--- config.mk ---
export PLATFORM = ihp-sg13g2
export DESIGN_NAME = chaotic_ewma_engine_flat
export DESIGN_NICKNAME = d
export VERILOG_FILES = /design/src/rtl/chaotic_ewma_engine_pkg.sv /design/src/rtl/chaotic_ewma_engine_if.sv /design/src/rtl/chaotic_ewma_engine_lmap_step.sv /design/src/rtl/chaotic_ewma_engine.sv /design/src/flat_wrapper.sv
export SDC_FILE = /design/constraint.sdc
export NUM_CORES = 1
export LEC_CHECK = 0
export BUFFER_PORTS_ARGS = -buffer_cell sg13g2_buf_2
export CORE_MARGIN = 35
export CORE_UTILIZATION = 29
export CTS_BUF_LIST = sg13g2_buf_16
export DETAILED_ROUTE_END_ITERATION = 10
export PLACE_DENSITY = 0.41
export SLEW_MARGIN = 5
export SYNTH_ARGS = -nofsm -noshare
export SYNTH_HDL_FRONTEND = slang
export SYNTH_SLANG_ARGS = --single-unit
--- constraint.sdc ---
create_clock -name clock -period 15.24 [get_ports clock]
set_input_delay 2.286 -clock clock [delete_from_list [all_inputs] [get_ports clock]]
set_output_delay 2.286 -clock clock [all_outputs]
set_load 0.01 [all_outputs]
--- src/rtl/chaotic_ewma_engine_pkg.sv ---
// Shared constants, helpers and FSM encoding for the chaotic EWMA engine.
package chaotic_pkg;

    localparam int unsigned DefW          = 16;
    localparam int unsigned DefRW         = 8;
    localparam int unsigned DefRFRAC      = 5;
    localparam int unsigned DefN          = 4;
    localparam int unsigned DefAlphaShift = 2;

    typedef enum logic [1:0] {IDLE, MUL1, MUL2, OUT} state_t;

    function automatic logic [63:0] one_w(input int unsigned w);
        return 64'd1 << w;
    endfunction

    function automatic logic [63:0] sat_w(input logic [63:0] v, input int unsigned w);
        logic [63:0] max_v;
        max_v = one_w(w) - 64'd1;
        return (v > max_v) ? max_v : v;
    endfunction

endpackage

--- src/rtl/chaotic_ewma_engine_if.sv ---
// Result beat bus: valid/ready handshake carrying channel, new x and new avg.
interface chaotic_ewma_engine_if
    import chaotic_pkg::*;
#(
    parameter int unsigned W   = DefW,
    parameter int unsigned CHW = 2
) ();

    logic           out_valid;
    logic           out_ready;
    logic [CHW-1:0] out_ch;
    logic [W-1:0]   out_x;
    logic [W-1:0]   out_avg;

    modport master (output out_valid, output out_ch, output out_x, output out_avg,
                    input out_ready);
    modport slave  (input out_valid, input out_ch, input out_x, input out_avg,
                    output out_ready);

endinterface

--- src/rtl/chaotic_ewma_engine_lmap_step.sv ---
// Logistic-map datapath: registered p = x(1-x), then saturated y = r*p.
module lmap_step
    import chaotic_pkg::*;
#(
    parameter int unsigned W     = DefW,
    parameter int unsigned RW    = DefRW,
    parameter int unsigned RFRAC = DefRFRAC
) (
    input  logic          clock,
    input  logic          reset,
    input  logic          load,
    input  logic [W-1:0]  x,
    input  logic [RW-1:0] r,
    output logic [W-1:0]  y
);

    logic [W:0]      one_minus_x;
    logic [2*W:0]    prod;
    logic [W-1:0]    p_d;
    logic [W-1:0]    p_q;
    logic [RW+W-1:0] rp;
    logic [RW+W-1:0] y_full;

    // W+1 bits so that x=0 gives 2^W rather than wrapping to 0.
    always_comb begin
        one_minus_x = (W+1)'(one_w(W)) - {1'b0, x};
        prod        = (2*W+1)'(x) * (2*W+1)'(one_minus_x);
        p_d         = W'(prod >> W);
    end

    always_ff @(posedge clock or negedge reset) begin
        if (!reset) begin
            p_q <= '0;
        end else if (load) begin
            p_q <= p_d;
        end
    end

    always_comb begin
        rp     = (RW+W)'(r) * (RW+W)'(p_q);
        y_full = rp >> RFRAC;
        y      = W'(sat_w(64'(y_full), W));
    end

endmodule

--- src/rtl/chaotic_ewma_engine.sv ---
// Round-robin multi-channel logistic-map noise source with per-channel EWMA
// smoothing, sharing one lmap_step datapath.
module chaotic_ewma_engine
    import chaotic_pkg::*;
#(
    parameter int unsigned W           = DefW,
    parameter int unsigned RW          = DefRW,
    parameter int unsigned RFRAC       = DefRFRAC,
    parameter int unsigned N           = DefN,
    parameter int unsigned ALPHA_SHIFT = DefAlphaShift,
    parameter int unsigned CHW         = (N > 1) ? $clog2(N) : 1
) (
    input  logic                   clock,
    input  logic                   reset,
    input  logic                   enable,
    input  logic                   seed_load,
    input  logic [CHW-1:0]         seed_ch,
    input  logic [W-1:0]           seed_val,
    input  logic [RW-1:0]          r_val,
    output logic                   busy,
    chaotic_ewma_engine_if.master  beat
);

    logic [W-1:0]   x_q   [N];
    logic [W-1:0]   avg_q [N];
    logic [RW-1:0]  r_q   [N];

    state_t         state_q;
    logic [CHW-1:0] ch_q;
    logic           valid_q;
    logic [CHW-1:0] out_ch_q;
    logic [W-1:0]   out_x_q;
    logic [W-1:0]   out_avg_q;
    logic           busy_q;

    logic [W-1:0]   y;
    logic [W-1:0]   avg_cur;
    logic signed [W:0] d;
    logic signed [W:0] d_sh;
    logic signed [W:0] avg_sum;
    logic [W-1:0]   avg_next;
    logic           seed_hit;
    logic [CHW-1:0] ch_next;

    lmap_step #(
        .W     (W),
        .RW    (RW),
        .RFRAC (RFRAC)
    ) u_lmap_step (
        .clock (clock),
        .reset (reset),
        .load  (state_q == MUL1),
        .x     (x_q[ch_q]),
        .r     (r_q[ch_q]),
        .y     (y)
    );

    // Arithmetic shift on the signed difference floors toward minus infinity.
    always_comb begin
        avg_cur  = avg_q[ch_q];
        d        = signed'({1'b0, y}) - signed'({1'b0, avg_cur});
        d_sh     = d >>> ALPHA_SHIFT;
        avg_sum  = signed'({1'b0, avg_cur}) + d_sh;
        avg_next = avg_sum[W-1:0];
        seed_hit = seed_load && (32'(seed_ch) < N);
        ch_next  = (ch_q == CHW'(N - 1)) ? '0 : ch_q + CHW'(1);
    end

    // Seed write sits after the commit so it wins a same-channel collision.
    always_ff @(posedge clock or negedge reset) begin
        if (!reset) begin
            for (int i = 0; i < int'(N); i++) begin
                x_q[i]   <= '0;
                avg_q[i] <= '0;
                r_q[i]   <= '0;
            end
        end else begin
            if (state_q == MUL2) begin
                x_q[ch_q]   <= y;
                avg_q[ch_q] <= avg_next;
            end
            if (seed_hit) begin
                x_q[seed_ch]   <= seed_val;
                avg_q[seed_ch] <= seed_val;
                r_q[seed_ch]   <= r_val;
            end
        end
    end

    always_ff @(posedge clock or negedge reset) begin
        if (!reset) begin
            state_q   <= IDLE;
            ch_q      <= '0;
            valid_q   <= 1'b0;
            out_ch_q  <= '0;
            out_x_q   <= '0;
            out_avg_q <= '0;
            busy_q    <= 1'b0;
        end else begin
            case (state_q)
                IDLE: begin
                    if (enable) begin
                        state_q <= MUL1;
                        busy_q  <= 1'b1;
                    end
                end
                MUL1: state_q <= MUL2;
                MUL2: begin
                    state_q   <= OUT;
                    valid_q   <= 1'b1;
                    out_ch_q  <= ch_q;
                    out_x_q   <= y;
                    out_avg_q <= avg_next;
                end
                OUT: begin
                    if (beat.out_ready) begin
                        valid_q <= 1'b0;
                        ch_q    <= ch_next;
                        state_q <= enable ? MUL1 : IDLE;
                        busy_q  <= enable;
                    end
                end
                default: state_q <= IDLE;
            endcase
        end
    end

    assign beat.out_valid = valid_q;
    assign beat.out_ch    = out_ch_q;
    assign beat.out_x     = out_x_q;
    assign beat.out_avg   = out_avg_q;
    assign busy           = busy_q;

endmodule

--- src/flat_wrapper.sv ---
// flat-port wrapper written by rule: the top's interface ports become plain ports
module chaotic_ewma_engine_flat import chaotic_pkg::*;
#(
    parameter int unsigned W           = DefW,
    parameter int unsigned RW          = DefRW,
    parameter int unsigned RFRAC       = DefRFRAC,
    parameter int unsigned N           = DefN,
    parameter int unsigned ALPHA_SHIFT = DefAlphaShift,
    parameter int unsigned CHW         = (N > 1) ? $clog2(N) : 1
)
  (clock, reset, enable, seed_load, seed_ch, seed_val, r_val, busy, beat_out_valid, beat_out_ch, beat_out_x, beat_out_avg, beat_out_ready);
  chaotic_ewma_engine_if #(.W(W), .CHW(CHW)) beat_i ();
  input  logic clock;
  input  logic reset;
  input  logic enable;
  input  logic seed_load;
  input  logic [CHW-1:0] seed_ch;
  input  logic [W-1:0] seed_val;
  input  logic [RW-1:0] r_val;
  output logic busy;
  output wire logic [$bits(beat_i.out_valid)-1:0] beat_out_valid;
  output wire logic [$bits(beat_i.out_ch)-1:0] beat_out_ch;
  output wire logic [$bits(beat_i.out_x)-1:0] beat_out_x;
  output wire logic [$bits(beat_i.out_avg)-1:0] beat_out_avg;
  input wire logic [$bits(beat_i.out_ready)-1:0] beat_out_ready;
  assign beat_out_valid = beat_i.out_valid;
  assign beat_out_ch = beat_i.out_ch;
  assign beat_out_x = beat_i.out_x;
  assign beat_out_avg = beat_i.out_avg;
  assign beat_i.out_ready = beat_out_ready;
  chaotic_ewma_engine #(.W(W), .RW(RW), .RFRAC(RFRAC), .N(N), .ALPHA_SHIFT(ALPHA_SHIFT), .CHW(CHW)) u_core (.clock(clock), .reset(reset), .enable(enable), .seed_load(seed_load), .seed_ch(seed_ch), .seed_val(seed_val), .r_val(r_val), .busy(busy), .beat(beat_i));
endmodule
==> results of run 1 <==
## cell type report
cell class | count | area (sq um) | area share
Clock buffer | 33 | 1500 | 0.0293
Antenna cell | 1 | 5.44 | 0.000106
Inverter | 104 | 566 | 0.0111
Multi-Input combinational cell | 3438 | 35900 | 0.701
Sequential cell | 215 | 10500 | 0.206
Clock inverter | 1 | 5.44 | 0.000106
Timing Repair Buffer | 354 | 2690 | 0.0526
## worst paths after layout
check                                                  end
worst min-delay path                 u_core.beat.out_x[14]
min in group asynchronous            u_core.beat.out_x[11]
max in group asynchronous                  u_core.avg_q[0]
worst min register to register       u_core.beat.out_x[14]
worst max-delay path            u_core.u_lmap_step.p_q[12]
worst max register to register  u_core.u_lmap_step.p_q[12]
## cell families after synthesis
| group | count (synthesis) | share of synthesized area |
|---|---|---|
| flip-flops | 215 | 0.207 |
| multiplexers | 124 | 0.0608 |
| AO/OA/AOI/OAI | 1064 | 0.206 |
| buffers and inverters | 573 | 0.0862 |
| XOR/XNOR | 616 | 0.176 |
| AND/OR/NAND/NOR | 1634 | 0.263 |
## Yosys cell counts
master / n / area [sq um]
nor3_2: 1 / 16.3
or2_1: 46 / 417
nand2_1: 606 / 4400
a22oi_1: 109 / 1180
nor4_2: 1 / 21.8
inv_1: 104 / 566
buf_4: 17 / 247
and2_1: 88 / 798
a21oi_2: 2 / 29.0
a21o_1: 95 / 1210
buf_2: 42 / 381
o21ai_1: 476 / 4320
xor2_1: 167 / 2420
or3_1: 20 / 254
and4_1: 11 / 160
nor4_1: 12 / 131
buf_8: 8 / 189
buf_1: 400 / 2900
nand3_1: 101 / 916
mux2_1: 82 / 1490
and3_1: 23 / 292
nand3b_1: 16 / 203
nand2b_2: 2 / 29.0
nor3_1: 65 / 590
nand2b_1: 93 / 844
buf_16: 2 / 90.7
nor2b_1: 84 / 762
nor2b_2: 1 / 12.7
nand4_1: 38 / 414
xnor2_1: 449 / 6520
or4_1: 3 / 43.5
nor2_1: 423 / 3070
a21oi_1: 334 / 3030
a221oi_1: 48 / 697
dfrbpq_1: 215 / 10500
mux4_1: 42 / 1600
## tightest hold or removal path, stage by stage (launching register included)
cell	delay [ps]
dfrbpq_1	170
nand2_1	30
o21ai_1	40
## through the flow
step | instances | setup slack (ps) | hold WS, ps | util
floorplan | 4226 | 10040 | 288 | -
global placement | 4111 | 6850 | 276 | 0.288
detailed placement | 4111 | 6870 | 276 | 0.288
CTS | 4145 | 6860 | 282 | 0.297
global route | 4146 | 6070 | 294 | 0.297
finish | 4146 | 6940 | 281 | 0.297
## sequential cells by signal, indices dropped and copies added (netlist names)
register	flops
u_core.avg_q	64
u_core.x_q	64
u_core.r_q	32
u_core.beat.out_avg	16
u_core.beat.out_x	16
u_core.u_lmap_step.p_q	15
u_core.beat.out_ch	2
u_core.ch_q	2
u_core.state_q	2
u_core.beat.out_valid	1
u_core.busy	1
## routing by layer
| layer | track usage | vias up | routed length, um |
|---|---|---|---|
| Metal4 | 0.000779 | 4 | 2350 |
| Metal3 | 0.134 | 336 | 68300 |
| Metal2 | 0.156 | 12700 | 65900 |
| Metal1 | - | 14100 | - |
| Metal5 | 0 | - | 16 |
==> qor.txt, run 1 <==
routed vias - 27200
die area - 0.239 sq mm
maximum fanout along the worst path - 8
total CTS buffers - 32
critical path depth - 36
worst path required time - 15380 ps
H-tree levels - 2
Die Height - 488 um
commonest non-fill, non-tap cell in the layout - nand2_1
DRC Markers - 0
IO Pins - 67
# rows - 109
CP startpoint - u_core.ch_q[1]
max-fanout violation count - 0
CP max stage cell - nor3_1
worst setup path class - flip-flop to flip-flop
TritonRoute pass-1 iters - 5
R2R depth - 36
Vias/cell - 6.56
Syn-to-layout area delta - 0.761%
Starting Density - 0.295
max cap viols - 0
Tapcell Cnt - 0
Clk Latency, worst-skew pair - 270 ps
setup TNS - 0 ps
Mean Syn Cell Area - 12.0 sq um
crit end category - flip-flop
DP Area - 0.0497 sq mm
setup violators final - 0
mapped cell area - 0.0508 sq mm
Yosys reg bits - 215
Max Fclk - 0.121 GHz
most frequent cells in the layout - nand2_1, o21ai_1, xnor2_1
Clock transition at path regs - 30 ps
buffers and inverters on the worst path - 6
worst r2r src - u_core.ch_q[1]
die width - 488 um
vias in the first global route - 27900
CTS root buf - buf_16
min cycle time layout - 8300 ps
Yosys cell types - 36
Max Slew Vio Count - 0
Overflow after GRT - 0
I/O Buffers - 66
clk sinks - 215
HP Class - flip-flop to flip-flop
largest net degree at the start of global routing - 9
Slew Limit Headroom - 0.656
WL final - 137 mm
Post-CTS Setup Inserts - 0
RSZ-0062 raised after global routing - false
nature of the critical path startpoint - flip-flop
nets@finish - 4176
GPL Wtd Cong - 0.503
hold depth - 2
total track usage - 0.0723
hold_sp - u_core.beat.out_x[14]
synth warn - 1
register area share after synthesis - 0.207
core area - 0.172 sq mm
FF-to-FF setup slack - 6940 ps
first-pass GRT wire length - 202 mm
status - completed
CTS resizes - 0
Synth Instances - 4226
CP top delay family - simple AND/OR/NAND/NOR gates
CTS tree - done
fillers - 11900
hpwl dp - 114 mm
Final ANT Viol Nets - 0
initial antenna violation count - 2
Tcrit/Tclk final - 0.544
data arrival time of the critical path - 8440 ps
Worst Tran Pin Value - 863 ps
Starting DRT DRC Count - 1125
Mapped Nets - 4257
skew final - 12.6 ps
drt wl/cell - 33.0 um
clock tree buffer depth - 3
CP max stage delay - 570 ps
CTS Hold Bufs - 0
Final Hold Vio Count - 0
fraction of layout instances using a drive strength above 1 - 0.0256
design area - 0.0512 sq mm
Power of run 1 is left out: the tool's default activity adds up to more than one toggle a clock period on the data nets, which glitch-free logic cannot reach.
==> inputs of run 2 (changes only) <==
- ABC_AREA: not set -> 1
- PLACE_DENSITY: 0.41 -> 0.43
- clock period: 15.24 -> 7.02 ns (I/O delays scaled with it)
==> run 2 against run 1 <==
Count of clock-buffer cells in the layout is the same; die area shrank 13%; via count shrank 15%; worst hold slack gained 9.7 ps; sequential cell count is the same; design area shrank 12%; cell count shrank 7.6%; critical path depth grew 17; fmax grew 31%; area after synthesis shrank 15%; utilization grew 0.94 points; worst setup slack lost 6200 ps.
==> qor.txt, run 2 <==
status - completed
TritonRoute pass-1 iters - 5 (unchanged)
Clock transition at path regs - 30 ps (about the same)
n_diodes - 0 (-1)
Vias/cell - 6.07 (-7.5%)
Slew Limit Headroom - 0.774 (+0.118)
Max Slew Vio Count - 0 (unchanged)
Yosys cell types - 37 (+2.8%)
IO Pins - 67 (unchanged)
routed vias - 23200 (-15%)
PnR worst setup slack - 708 ps (-6240 ps)
worst setup path class - flip-flop to flip-flop
CTS root buf - buf_16
Mean Syn Cell Area - 11.7 sq um (-2.8%)
H-tree levels - 2 (unchanged)
worst r2r src - u_core.ch_q[0]
Overflow after GRT - 0 (unchanged)
Tapcell Cnt - 0 (unchanged)
clk sinks - 215 (unchanged)
max-fanout violation count - 0 (unchanged)
nature of the critical path startpoint - flip-flop
total track usage - 0.0689 (-0.00340)
post-synth top area cell - dfrbpq_1
Tcrit/Tclk final - 0.899 (+0.355)
DRC Markers - 0 (unchanged)
clock tree buffer depth - 3 (unchanged)
FF-to-FF setup slack - 710 ps (-6240 ps)
Clk Latency, worst-skew pair - 270 ps (about the same)
worst path required time - 7160 ps (-8220 ps)
CP max stage delay - 280 ps (-290 ps)
first-pass GRT wire length - 169 mm (-16%)
final hold slack - 290 ps (+9.75 ps)
CP startpoint - u_core.ch_q[0]
die area - 0.208 sq mm (-13%)
Starting Density - 0.294 (-0.00102)
Synth Instances - 3707 (-12%)
I/O Buffers - 66 (unchanged)
hpwl dp - 95.4 mm (-16%)
Worst Tran Pin Value - 566 ps (-297 ps)
maximum fanout along the worst path - 8 (unchanged)
most frequent cell after synthesis - nand2_1
ys flop type - dfrbpq_1
Mapped Nets - 3738 (-12%)
commonest non-fill, non-tap cell in the layout - nand2_1
Final ANT Viol Nets - 0 (unchanged)
die width - 456 um (-6.6%)
Area contributors post-synth - dfrbpq_1, xor2_1, nand2_1, nor2_1, a21oi_1
crit end category - flip-flop
commonest cells in the netlist - nand2_1, nor2_1, xor2_1, a21oi_1, inv_1
CP max stage cell - nor2_2
WL final - 114 mm (-16%)
synth warn - 1 (unchanged)
data arrival time of the critical path - 6450 ps (-1990 ps)
CTS Hold Bufs - 0 (unchanged)
initial antenna violation count - 1 (-1)
HP Class - flip-flop to flip-flop
Yosys reg bits - 215 (unchanged)
Starting DRT DRC Count - 909 (-19%)
most used cell, CP - nand3_1
setup TNS - 0 ps (unchanged)
vias in the first global route - 23700 (-15%)
largest net degree at the start of global routing - 9 (unchanged)
RSZ-0062 raised after global routing - false
setup violators final - 0 (unchanged)
Max Fclk - 0.158 GHz (+31%)
Die Height - 456 um (-6.6%)
mapped cell area - 0.0433 sq mm (-15%)
skew final - 13.8 ps (+1.17 ps)
total CTS buffers - 32 (unchanged)
drt wl/cell - 29.9 um (-9.3%)
top-area cell type share of the netlist area - 0.243 (+0.0359)
CTS tree - done
register area share after synthesis - 0.243 (+0.0359)
fraction of layout instances using a drive strength above 1 - 0.0645 (+0.0389)
nets@finish - 3860 (-7.6%)
max cap viols - 0 (unchanged)
hold_sp - u_core.beat.out_x[12]
top flop regs - u_core.avg_q (64), u_core.x_q (64), u_core.r_q (32)
min cycle time layout - 6310 ps (-1980 ps)
Final Hold Vio Count - 0 (unchanged)
dpl ws - 614 ps (-6250 ps)
GPL Wtd Cong - 0.483 (-4.0%)
most frequent cells in the layout - nand2_1, nor2_1, xor2_1
# rows - 101 (-7.3%)
core area - 0.147 sq mm (-14%)
Syn-to-layout area delta - 4.31%
==> run 2: cell types whose count changed after synthesis, moves of 59 or more <==
cell     previous run  this run
buf_1             400       147
xor2_1            167       348
o21ai_1           476       118
inv_1             104       327
nor3_1             65         6
xnor2_1           449       193
nand2_1           606       669
nand2_2             0        64
==> run 2: per-stage QoR <==
stage	util	cells	area, sq um
floorplan	-	3707	43300
global placement	0.296	3785	43500
detailed placement	0.296	3785	43500
CTS	0.306	3819	45000
global route	0.306	3829	45100
finish	0.306	3829	45100
==> run 2: worst max-delay path, delay by kind of cell (launching register included) <==
family | cells | cell delay, ps
AO/OA/AOI/OAI | 2 | 220
AND/OR/NAND/NOR | 41 | 4190
flip-flops | 1 | 240
buffers and inverters | 6 | 860
XOR/XNOR | 4 | 640
==> run 2: layout make-up <==
cell class,count,area (sq um)
clock buffer,33,1500
clock inverter,1,5.44
fill,10400,102000
inverter,349,2010
multi-input combinational,2952,28900
sequential,215,10500
timing repair buffer,279,2160
==> run 2: worst paths after layout <==
check / to / cells past startpoint
worst max-delay path: u_core.avg_q[47] / 53
worst min-delay path: u_core.beat.out_x[12] / 2
worst max register to register: u_core.avg_q[47] / 53
worst min register to register: u_core.beat.out_x[12] / 2
max in group asynchronous: u_core.u_lmap_step.p_q[1] / 6
min in group asynchronous: u_core.avg_q[45] / 1
==> run 2: layer usage <==
layer,up-vias,global-route usage,wire length [um]
Metal1,12200,-,-
Metal5,-,0,82
Metal3,288,0.121,54100
Metal4,13,0.00130,2300
Metal2,10700,0.156,58000
==> run 2: repair_timing <==
item,CTS,global route
setup endpoints to repair,0,25
resized for setup,0,4
setup buffers,0,10
==> run 2: logic make-up (layout without fill, tap and decap cells) <==
kind of cell              Yosys count  in the layout  share of synthesized area
AOI/OAI and AO/OA                 701            701                      0.161
xor gates and xnor gates          541            541                      0.181
buffers and inverters             540            662                     0.0883
DFF                               215            215                      0.243
muxes                              28             28                     0.0117
and+or+nand+nor                  1682           1682                      0.314
Power of run 2 is left out for the same reason.
==> inputs of run 3 (changes only) <==
- CORE_MARGIN: 35 -> 30
==> run 3 against run 2 <==
Count of clock-buffer cells in the layout did not move; design area rose by 0.21%; die area fell by 4.3%; non-clock buffer count rose by 8; cell count rose by 0.21%; worst setup slack improved by 1.6 ps; sequential cell count did not move; fmax barely moved; register-to-register slack barely moved; critical endpoint is now u_core.avg_q[46].
==> qor.txt, run 3 (synthesized netlist as in run 2, its figures left out) <==
die area - 0.199 sq mm (-4.3%)
Hold Path End - u_core.busy
CTS root buf - buf_16
setup TNS - 0 ps (unchanged)
HP Class - flip-flop to flip-flop
Final ANT Viol Nets - 0 (unchanged)
core area - 0.149 sq mm (+0.99%)
Die Height - 446 um (-2.2%)
fraction of layout instances using a drive strength above 1 - 0.0662 (+0.00169)
IO Pins - 67 (unchanged)
hold_sp - u_core.busy
Slew Limit Headroom - 0.660 (-0.114)
hold depth - 2 (unchanged)
Tapcell Cnt - 0 (unchanged)
max cap viols - 0 (unchanged)
data arrival time of the critical path - 6450 ps (about the same)
Tcrit/Tclk final - 0.899 (about the same)
TritonRoute pass-1 iters - 4 (-1)
clk sinks - 215 (unchanged)
CP max stage delay - 250 ps (-30 ps)
RSZ-0062 raised after global routing - false
Worst Tran Pin Value - 853 ps (+287 ps)
DRC Markers - 0 (unchanged)
CP top delay family - simple AND/OR/NAND/NOR gates
Syn-to-layout area delta - 4.53%
WL final - 115 mm (+0.83%)
vias in the first global route - 23900 (+0.65%)
clock tree buffer depth - 3 (unchanged)
most frequent cells in the layout - nand2_1, nor2_1, xor2_1
nets@finish - 3868 (+0.21%)
min cycle time layout - 6310 ps (-1.63 ps)
GPL Wtd Cong - 0.487 (+0.77%)
buffers and inverters on the worst path - 9 (+3)
status - completed
H-tree levels - 2 (unchanged)
commonest non-fill, non-tap cell in the layout - nand2_1
top flop regs - u_core.avg_q (64), u_core.x_q (64), u_core.r_q (32)
Clk Latency, worst-skew pair - 260 ps (about the same)
Final Hold Vio Count - 0 (unchanged)
# rows - 102 (+0.99%)
worst path required time - 7160 ps (about the same)
largest net degree at the start of global routing - 9 (unchanged)
n_diodes - 0 (unchanged)
initial antenna violation count - 1 (unchanged)
Max Fclk - 0.158 GHz (about the same)
Clock transition at path regs - 30 ps (about the same)
Vias/cell - 6.11 (+0.75%)
max-fanout violation count - 0 (unchanged)
die width - 446 um (-2.2%)
worst r2r src - u_core.ch_q[0]
CTS tree - done
skew final - 7.96 ps (-5.80 ps)
first-pass GRT wire length - 171 mm (+1.2%)
most used cell, CP - nand3_1
hpwl dp - 95.8 mm (+0.48%)
maximum fanout along the worst path - 8 (unchanged)
nature of the critical path startpoint - flip-flop
worst setup path class - flip-flop to flip-flop
CTS Hold Bufs - 0 (unchanged)
I/O Buffers - 66 (unchanged)
CP max stage cell - dfrbpq_1
Starting Density - 0.291 (-0.00288)
drt wl/cell - 30.1 um (+0.62%)
R2R depth - 56 (+5.7%)
Starting DRT DRC Count - 1018 (+12%)
total CTS buffers - 32 (unchanged)
crit end category - flip-flop
FF-to-FF setup slack - 710 ps (about the same)
Overflow after GRT - 0 (unchanged)
setup violators final - 0 (unchanged)
RR Endpoint - u_core.avg_q[46]
total track usage - 0.0740 (+0.00516)
routed vias - 23500 (+0.96%)
Max Slew Vio Count - 0 (unchanged)
[run 3: cell types whose count changed in the layout (fill, tap and decap cells not counted)]
cell      previous run  this run
dfrbpq_2             0         1
buf_2               68        74
buf_8                1         3
nand2_1            667       669
dfrbpq_1           215       214
nand2_2             66        64
[run 3: stage by stage]
| step | hold WS (ps) | instances | area [sq um] | util | worst slack, ps |
|---|---|---|---|---|---|
| floorplan | 279 | 3707 | 43300 | - | 2010 |
| global placement | 287 | 3793 | 43600 | 0.293 | 602 |
| detailed placement | 282 | 3793 | 43600 | 0.293 | 548 |
| CTS | 293 | 3827 | 45100 | 0.303 | 513 |
| global route | 309 | 3837 | 45200 | 0.304 | 24.6 |
| finish | 290 | 3837 | 45200 | 0.304 | 710 |
[run 3: final cells by class]
type / instances / area, sq um
repair buffers: 287 / 2270
fillers: 10400 / 104000
multi-input cells: 2952 / 28900
inverters: 349 / 2010
flip-flops and latches: 215 / 10500
clock inverters: 1 / 5.44
clock buffers: 33 / 1500
[run 3: per-layer routing]
metal	share of wire	track usage	routed length, um	up-vias
Metal5	0.00081	0	93	-
Metal4	0.014	0.000168	1640	8
Metal3	0.48	0.130	54800	239
Metal2	0.51	0.169	58800	11000
Metal1	-	-	-	12200
[run 3: how the worst max path moves through the flow]
stage                         startpoint                    endpoint  slack, ps  cells past startpoint
after floorplan           u_core.ch_q[1]  u_core.u_lmap_step.p_q[12]       2010                     61
after global placement    u_core.ch_q[1]            u_core.avg_q[30]        600                     52
after detailed placement  u_core.ch_q[0]            u_core.avg_q[46]        550                     56
after CTS                 u_core.ch_q[0]            u_core.avg_q[46]        510                     56
after global routing      u_core.ch_q[0]            u_core.avg_q[46]         20                     57
final                     u_core.ch_q[0]            u_core.avg_q[46]        710                     56
[run 3: what timing repair did]
item                       4_1_cts  5_1_grt
gates resized for setup          0        7
hold endpoints to repair         0        0
setup endpoints to repair        0       31
setup buffers                    0       10
[run 3: worst reg2reg max path, delay by kind of cell (launching register included)]
family | cells | stage delay (ps)
buffers and inverters | 9 | 1220
flip-flops | 1 | 250
XOR/XNOR | 4 | 640
AND/OR/NAND/NOR | 41 | 3830
AO/OA/AOI/OAI | 2 | 250
Power of run 3 is left out for the same reason.
